===== src/rtl/uart_arb_pkg.sv =====
// uart_arb_pkg: shared FSM state type, reset baud divider and grant-index width helper.
package uart_arb_pkg;
  typedef enum logic [1:0] {IDLE, START, WAIT_DONE, GAP} state_e;
  localparam int DEFAULT_CLKDIV = 867;
  function automatic int id_w(input int n);
    return (n > 1) ? $clog2(n) : 1;
  endfunction
endpackage


===== src/rtl/rr_arbiter.sv =====
// rr_arbiter: combinational round-robin pick of the first set request at or above ptr, with wrap.
module rr_arbiter import uart_arb_pkg::*; #(
  parameter int N_REQ = 4,
  parameter int W = id_w(N_REQ)
) (
  input  logic [N_REQ-1:0] req,
  input  logic [W-1:0]     ptr,
  output logic [N_REQ-1:0] gnt,
  output logic [W-1:0]     idx
);
  always_comb begin
    logic [W-1:0] j;
    gnt = '0;
    idx = '0;
    j = '0;
    // Scan farthest offset first so the candidate nearest ptr is written last and wins.
    for (int i = N_REQ - 1; i >= 0; i--) begin
      j = W'((int'(ptr) + i) % N_REQ);
      if (req[j]) begin
        gnt = N_REQ'(1) << j;
        idx = j;
      end
    end
  end
endmodule


===== src/rtl/uart_tx_arbiter.sv =====
// uart_tx_arbiter: round-robin sharing of one uart_tx between requesters, with DONE timeout and inter-frame gap.
module uart_tx_arbiter #(
  parameter int N_REQ = 4,
  parameter int CLKDIV_W = 16,
  parameter logic [CLKDIV_W-1:0] DEFAULT_CLKDIV = CLKDIV_W'(uart_arb_pkg::DEFAULT_CLKDIV),
  parameter int GAP_CYCLES = 16,
  parameter int TIMEOUT_CYCLES = 200000
) (
  input  logic                                  CLK,
  input  logic                                  SRST,
  input  logic [N_REQ-1:0]                      REQ_VALID,
  input  logic [8*N_REQ-1:0]                    REQ_DATA,
  output logic [N_REQ-1:0]                      REQ_READY,
  input  logic [CLKDIV_W-1:0]                   CFG_CLKDIV,
  output logic                                  TX_ENA,
  output logic [7:0]                            TX_DATA,
  output logic [CLKDIV_W-1:0]                   TX_CLKDIV,
  input  logic                                  TX_DONE,
  output logic                                  BUSY,
  output logic [uart_arb_pkg::id_w(N_REQ)-1:0]  GRANT_ID,
  output logic                                  ERR_TIMEOUT
);
  import uart_arb_pkg::*;
  localparam int W = id_w(N_REQ);
  localparam int CNT_MAX = (TIMEOUT_CYCLES > GAP_CYCLES) ? TIMEOUT_CYCLES : GAP_CYCLES;
  localparam int CNT_W = $clog2(CNT_MAX + 1);
  localparam state_e AFTER_WAIT = (GAP_CYCLES == 0) ? IDLE : GAP;
  state_e state_q, state_d;
  logic [W-1:0] ptr_q, ptr_d, gid_q, gid_d, idx;
  logic [7:0] data_q, data_d;
  logic [CLKDIV_W-1:0] clkdiv_q, clkdiv_d;
  logic [CNT_W-1:0] cnt_q, cnt_d;
  logic done_q, done_d, err;
  logic [N_REQ-1:0] gnt;
  rr_arbiter #(.N_REQ(N_REQ), .W(W)) u_rr (
    .req(REQ_VALID),
    .ptr(ptr_q),
    .gnt(gnt),
    .idx(idx)
  );
  assign REQ_READY   = (state_q == IDLE && !SRST) ? gnt : '0;
  assign TX_ENA      = state_q == START && !SRST;
  assign BUSY        = state_q != IDLE && !SRST;
  assign ERR_TIMEOUT = err && !SRST;
  assign TX_DATA     = data_q;
  assign TX_CLKDIV   = clkdiv_q;
  assign GRANT_ID    = gid_q;
  always_comb begin
    state_d  = state_q;
    ptr_d    = ptr_q;
    gid_d    = gid_q;
    data_d   = data_q;
    clkdiv_d = clkdiv_q;
    cnt_d    = cnt_q;
    done_d   = TX_DONE;
    err      = 1'b0;
    case (state_q)
      IDLE: begin
        clkdiv_d = CFG_CLKDIV;
        if (|gnt) begin
          data_d  = REQ_DATA[{idx, 3'b000} +: 8];
          gid_d   = idx;
          ptr_d   = (idx == W'(N_REQ - 1)) ? '0 : idx + 1'b1;
          state_d = START;
        end
      end
      START: begin
        cnt_d   = '0;
        state_d = WAIT_DONE;
      end
      WAIT_DONE: begin
        if (TX_DONE && !done_q) begin
          cnt_d   = '0;
          state_d = AFTER_WAIT;
        end else if (cnt_q == CNT_W'(TIMEOUT_CYCLES - 1)) begin
          err     = 1'b1;
          cnt_d   = '0;
          state_d = AFTER_WAIT;
        end else begin
          cnt_d = cnt_q + 1'b1;
        end
      end
      default: begin
        cnt_d   = (cnt_q == CNT_W'(GAP_CYCLES - 1)) ? '0 : cnt_q + 1'b1;
        state_d = (cnt_q == CNT_W'(GAP_CYCLES - 1)) ? IDLE : GAP;
      end
    endcase
  end
  always_ff @(posedge CLK) begin
    if (SRST) begin
      state_q  <= IDLE;
      ptr_q    <= '0;
      gid_q    <= '0;
      data_q   <= '0;
      clkdiv_q <= DEFAULT_CLKDIV;
      cnt_q    <= '0;
      done_q   <= 1'b0;
    end else begin
      state_q  <= state_d;
      ptr_q    <= ptr_d;
      gid_q    <= gid_d;
      data_q   <= data_d;
      clkdiv_q <= clkdiv_d;
      cnt_q    <= cnt_d;
      done_q   <= done_d;
    end
  end
endmodule


===== config.mk =====
export PLATFORM = asap7
export DESIGN_NAME = uart_tx_arbiter
export DESIGN_NICKNAME = d
export VERILOG_FILES = /design/src/rtl/uart_arb_pkg.sv /design/src/rtl/rr_arbiter.sv /design/src/rtl/uart_tx_arbiter.sv
export SDC_FILE = /design/constraint.sdc
export NUM_CORES = 1
export LEC_CHECK = 0
export BUFFER_PORTS_ARGS = -buffer_cell BUFx2_ASAP7_75t_R
export CORE_MARGIN = 1
export CORE_UTILIZATION = 25
export CORNER = BC
export DETAILED_ROUTE_END_ITERATION = 10
export GPL_TIMING_DRIVEN = 1
export PLACE_DENSITY = 0.52
export SKIP_LAST_GASP = 1
export SLEW_MARGIN = 10
export SYNTH_ARGS = -nofsm -noshare
export SYNTH_HDL_FRONTEND = slang
export SYNTH_SLANG_ARGS = --single-unit

===== constraint.sdc =====
# times in ps, capacitances in fF
create_clock -name CLK -period 304 [get_ports CLK]
set_input_delay 0 -clock CLK [delete_from_list [all_inputs] [get_ports CLK]]
set_output_delay 0 -clock CLK [all_outputs]
set_load 5 [all_outputs]

### Word level (Yosys, flattened, before mapping)

Cells that the tools add are included.

| word-level totals | value |
|---|---|
| bits in registers | 49 |
| input bits | 55 |
| output and inout bits | 33 |
| logic and storage cells | 70 |

| cells by class | value |
|---|---|
| add/subtract/negate cells | 5 |
| magnitude comparators | 4 |
| equal/unequal tests | 7 |
| shift operators | 5 |
| multiplexer cells | 30 |
| reduce and logical (&&, ||, !) cells | 12 |

Operator list:

| cell | count |
|---|---|
| 18-bit 2-to-1 mux | 3 |
| 18-bit one-hot mux with 3 select lines | 1 |
| 32-bit by 6-bit variable part select with 8-bit output | 1 |
| 4-bit 2-to-1 mux | 5 |
| 18-bit by 1-bit adder with 18-bit output (second input constant) | 1 |
| 18-bit equality test (second input constant) | 1 |
| 18-bit by 4-bit equality test with 1-bit output (second input constant) | 1 |
| 2-bit 2-to-1 mux | 9 |
| 1-bit by 2-bit << shifter with 4-bit output (first input constant) | 4 |
| 2-bit by 3-bit less-than comparator with 1-bit output (second input constant) | 4 |
| 1-bit binary-select mux with 2-bit select | 4 |
| 1-bit 2-to-1 mux | 7 |
| 2-bit one-hot mux with 3 select lines | 1 |
| 1-bit logical AND | 5 |
| 2-bit by 1-bit adder with 2-bit output (second input constant) | 2 |
| 2-bit adder (second input constant) | 2 |
| 2-bit equality test (second input constant) | 2 |
| 2-bit AND reduction | 2 |
| 4-bit OR reduction | 1 |
| 3-bit != test (second input constant) | 1 |
| 2-bit by 1-bit equality test with 1-bit output (second input constant) | 1 |
| 1-bit zero test | 2 |
| 2-bit zero test | 1 |
| 2-bit by 1-bit != test with 1-bit output (second input constant) | 1 |
| 2-bit nonzero test | 1 |

### Depth between registers and ports, before layout

| depth | value |
|---|---|
| depth in word-level cells | 10 |
| mapped depth | 9 |
| depth with buffers taken out | 6 |

### Modules after synthesis

Synthesis repeated with hierarchy kept, for this count alone.

| second synthesis, totals | value |
|---|---|
| cell total of the unflattened synthesis | 342 |
| area, all modules | 41.568 um^2 |

By module, submodules not included:

| module | times used | cells each | area an instance (um^2) | sequential area each (um^2) |
|---|---|---|---|---|
| uart_tx_arbiter | 1 | 310 | 37.923 | 14.288 |
| rr_arbiter | 1 | 32 | 3.645 | 0.000 |

### Least setup slack after synthesis

No wires, ideal clock.

| timing path | value |
|---|---|
| kind | register to register |
| start | register cnt_q[0] |
| end | register cnt_q[17] |
| data arrival time | 233.3 ps |
| data required time | 289.1 ps |
| slack | 55.8 ps |
| cell stages (with the launch flop) | 7 |
| buffers on the path | 0 |
| cell sequence | DFFHQNx1 -> OR4x2 -> OR5x1 -> OR5x1 -> OR4x1 -> XOR2x2 -> AND2x4 |

| between the ends | value |
|---|---|
| word-level cells in the longest chain between the ends | 4 |

RTL lines:

| item | RTL line | source |
|---|---|---|
| start: declaration | uart_tx_arbiter.sv:32 | `logic [CNT_W-1:0] cnt_q, cnt_d;` |
| start signal: assignment | uart_tx_arbiter.sv:104 | `cnt_q <= cnt_d;` |
| 18-bit by 1-bit adder with 18-bit output / 18-bit equality test (equally long branches) | uart_tx_arbiter.sv:80, uart_tx_arbiter.sv:84, uart_tx_arbiter.sv:75 |  |
| 18-bit 2-to-1 mux | uart_tx_arbiter.sv:75 | `end else if (cnt_q == CNT_W'(TIMEOUT_CYCLES - 1)) begin` |
| 18-bit 2-to-1 mux | uart_tx_arbiter.sv:72 | `if (TX_DONE && !done_q) begin` |
| 18-bit one-hot mux with 3 select lines (*) | uart_tx_arbiter.sv:57 | `case (state_q)` |

Mark *: on every way between the ends. The rest lies on a longest branch, timed or not.
A chain may end at the register's enable or synchronous reset.

### Final worst setup path

Same ends and word-level chain as after synthesis.

==> results.yml <==
outcome:
  status: "finished clean"
final_layout:
  area_growth_pct: 30.6
  multiInputGateArea_um2: 20.8
  final_util_pct: 33.4
  final_cell_count_no_fill: 531
  drive_gt1_share_pct: 46.9
  nFillCells: 730
  regArea_um2: 14.3
  fin_area_um2: 50.0
  nets: 496
  num_antenna_cells: 0
route:
  vias: 3253
  drt_iter0_drc: 85
  via_per_inst: 6.13
  wire_per_inst_um: 1.68
  wl_um: 890
  ant_nets: 0
  remaining_drc_errors: 0
  dr.pass1.iters: 3
global_routing:
  grt_pass1_wl_um: 1450
  grt_pass1_vias: 3218
  grt_start_max_net_pins: 29
  grt_usage_pct: 5.28
  overflow: 0
critical_path:
  cpMaxStageDelayCell: "DFFHQNx1"
  path_class: "reg2reg"
  path_buf_inv: 0
  crit_path_frequent_cell: "OR5x1"
  required_ps: 341
  crit_chain: "OR4x2, OR5x1, OR5x1, OR4x1, XOR2x2, AND2x4"
  arrival_ps: 292
  critPathMaxFanout: 7
  cp_top_family: "simple AND/OR/NAND/NOR gates"
  rr_startpoint: "cnt_q[0]$_SDFFE_PP0N_"
  worstSetupStartpointType: "register"
  max_stage_delay_ps: 49
  cp-end-kind: "register"
  regToRegSetupSlack_ps: 49
  cp-startpoint: "cnt_q[0]$_SDFFE_PP0N_"
clocking:
  cts_resized: 0
  cts_sinks: 49
  clock_path_buffers: 2
  numCtsBuffers: 5
  cts_setup_buffers: 0
  cts_tree: "built"
  ctsHoldBuffers: 41
  clk_latency_ps: 43
  cts_root_buffer: "BUFx4"
  path_clk_slew_ps: 21
  cts_max_level: 2
logic_synthesis:
  yosys.cell_types.count: 29
  synth-warning-count: 1
  synth.top_cell.area_share_pct: 37.3
  yosys-top-cells-area: "DFFHQNx1 37%, AND3x1 13%, OA211x2 4.9%, INVx1 4.8%, OR2x2 4.8%"
  syn-instance-count: 321
  syn_avg_cell_area_um2: 0.119
  ys_ff_latch: 49
  syn_area_um2: 38.3
  seq_area_frac_synth_pct: 37.3
  synth_top_cell_by_area: "DFFHQNx1"
  syn-num-nets: 376
sta:
  hold_viol_final: 0
  setup_viol: 0
  fin_crit_ps: 255
  fmax_mhz: 3920
  max_slew_margin_pct: 57.7
  setup_tns_ps: 0
  worstMarginPinSlew_ps: 135
  slew_violations: 0
  rsz0062_at_grt: "no"
  holdWs_ps: 0.461
  period_share_pct: 83.9
  fin_skew_ps: 3.27
placement:
  post-dp-hpwl_um: 643
  port-buffer-count: 87
  place.gp.congestion: 0.536
  dp.cells: 482
  placed_area_um2: 46.1
power_and_ir_drop:
  p_int_mw: 0.465
  clock_power_share_pct: 20.4
  p_per_area_nw_per_um2: 14000
  p_leak_nw: 31.9
  pwr-share-comb_pct: 37.8
  vdd_ir_drop_max_mv: 2.34
  sw_frac_of_total_pct: 33.3
  pwr-share-seq_pct: 41.9
  p_sw_mw: 0.233
floorplan:
  rows: 45
  die_area_um2: 207
  start_util_pct: 25.6
  die_w_um: 14.4
  core_area_um2: 150
  die_h_um: 14.4
  ios: 88
hold_path:
  hold_class: "in2reg"
  holdCritStartpoint: "REQ_DATA[3]"
run:
  max_cap_viol_count: 0
-- tightest hold or removal path, delay by kind of cell --
kind                   cells  cell delay, ps
buffers and inverters      1              10
AND/OR/NAND/NOR            2              32
AO/OA/AOI/OAI              1              15
-- synthesized netlist by cell type --
| cell | n |
|---|---|
| OR3x1 | 5 |
| NOR2x1 | 5 |
| AND4x1 | 5 |
| DFFHQNx1 | 49 |
| AND2x4 | 1 |
| AO32x1 | 4 |
| INVx1 | 42 |
| XNOR2x2 | 2 |
| AO221x1 | 3 |
| AOI221x1 | 1 |
| OAI21x1 | 6 |
| OR4x1 | 13 |
| OR2x4 | 2 |
| OR2x2 | 21 |
| AND3x1 | 57 |
| BUFx2 | 19 |
| OA21x2 | 6 |
| NAND3x1 | 1 |
| OA211x2 | 16 |
| OR3x4 | 1 |
| AO31x2 | 1 |
| OR5x1 | 2 |
| AND5x1 | 1 |
| AO21x1 | 20 |
| OR4x2 | 1 |
| AND2x2 | 15 |
| NAND2x1 | 18 |
| OAI22x1 | 2 |
| XOR2x2 | 2 |
-- layout make-up --
type	instances	area share (%)
Clock inverter	1	0.146
Clock buffer	6	1.49
Sequential cell	49	28.6
Multi-Input combinational cell	211	41.5
Tap cell	90	5.25
Inverter	42	3.67
Timing Repair Buffer	132	19.3
-- through the flow --
stage | total power [mW] | worst slack [ps]
floorplan | 0.503 | 55.8
global placement | 0.550 | 48.7
detailed placement | 0.551 | 47.0
CTS | 0.705 | 49.4
global route | 0.723 | 41.8
finish | 0.698 | 49.0
-- cells in the final DEF, fill, tap and decap left out, types with 2 or more instances in the layout --
cell / n
XOR2x2: 2
NOR2x1: 5
OR4x1: 13
OR5x1: 2
AND4x1: 5
AND3x1: 57
AND2x2: 15
OA211x2: 16
INVx1: 42
OAI22x1: 2
NAND2x1: 18
XNOR2x2: 2
AO21x1: 20
OR3x1: 5
OAI21x1: 6
OR2x4: 2
AO32x1: 4
AO221x1: 3
BUFx4: 5
BUFx2: 129
OR2x2: 21
BUFx3: 3
DFFHQNx1: 49
OA21x2: 6
-- per-layer routing --
layer | GRT usage [%] | up-vias | routed length (um)
M3 | 10.4 | 150 | 423
M5 | 2.52 | 0 | 62
M2 | 11.3 | 1695 | 352
M6 | 0 | 0 | 0
M4 | 1.54 | 63 | 52
M1 | - | 1345 | -
M7 | 0 | - | 0
-- worst paths after layout --
check / depth (start not counted) / to
worst max-delay path: 6 / cnt_q[17]$_SDFFE_PP0N_
worst min-delay path: 4 / TX_DATA[3]$_SDFFE_PP0P_
worst max register to register: 6 / cnt_q[17]$_SDFFE_PP0N_
worst min register to register: 2 / cnt_q[1]$_SDFFE_PP0N_
-- cells by family (layout without fill, tap and decap cells) --
logic type / after synthesis / count (layout) / synth area share [%]
simple gates: 148 / 148 / 35.4
buf+inv: 61 / 181 / 8.42
compound gates: 59 / 59 / 17.1
flops: 49 / 49 / 37.3
xor+xnor: 4 / 4 / 1.68
-- state kept, by name (all words and copies together) (netlist names) --
name and cells:
GRANT_ID 2, TX_CLKDIV 16, TX_DATA 8, cnt_q 18, done_q 1, ptr_q 2
state_q 2
-- power by group through the flow --
stage	registers, mW	logic (mW)	clock network (mW)
CTS	0.292	0.265	0.147
global route	0.294	0.277	0.153
global placement	0.302	0.248	0
finish	0.292	0.264	0.142
floorplan	0.296	0.207	0
detailed placement	0.302	0.249	0
Power figures use the tool's default switching activity.
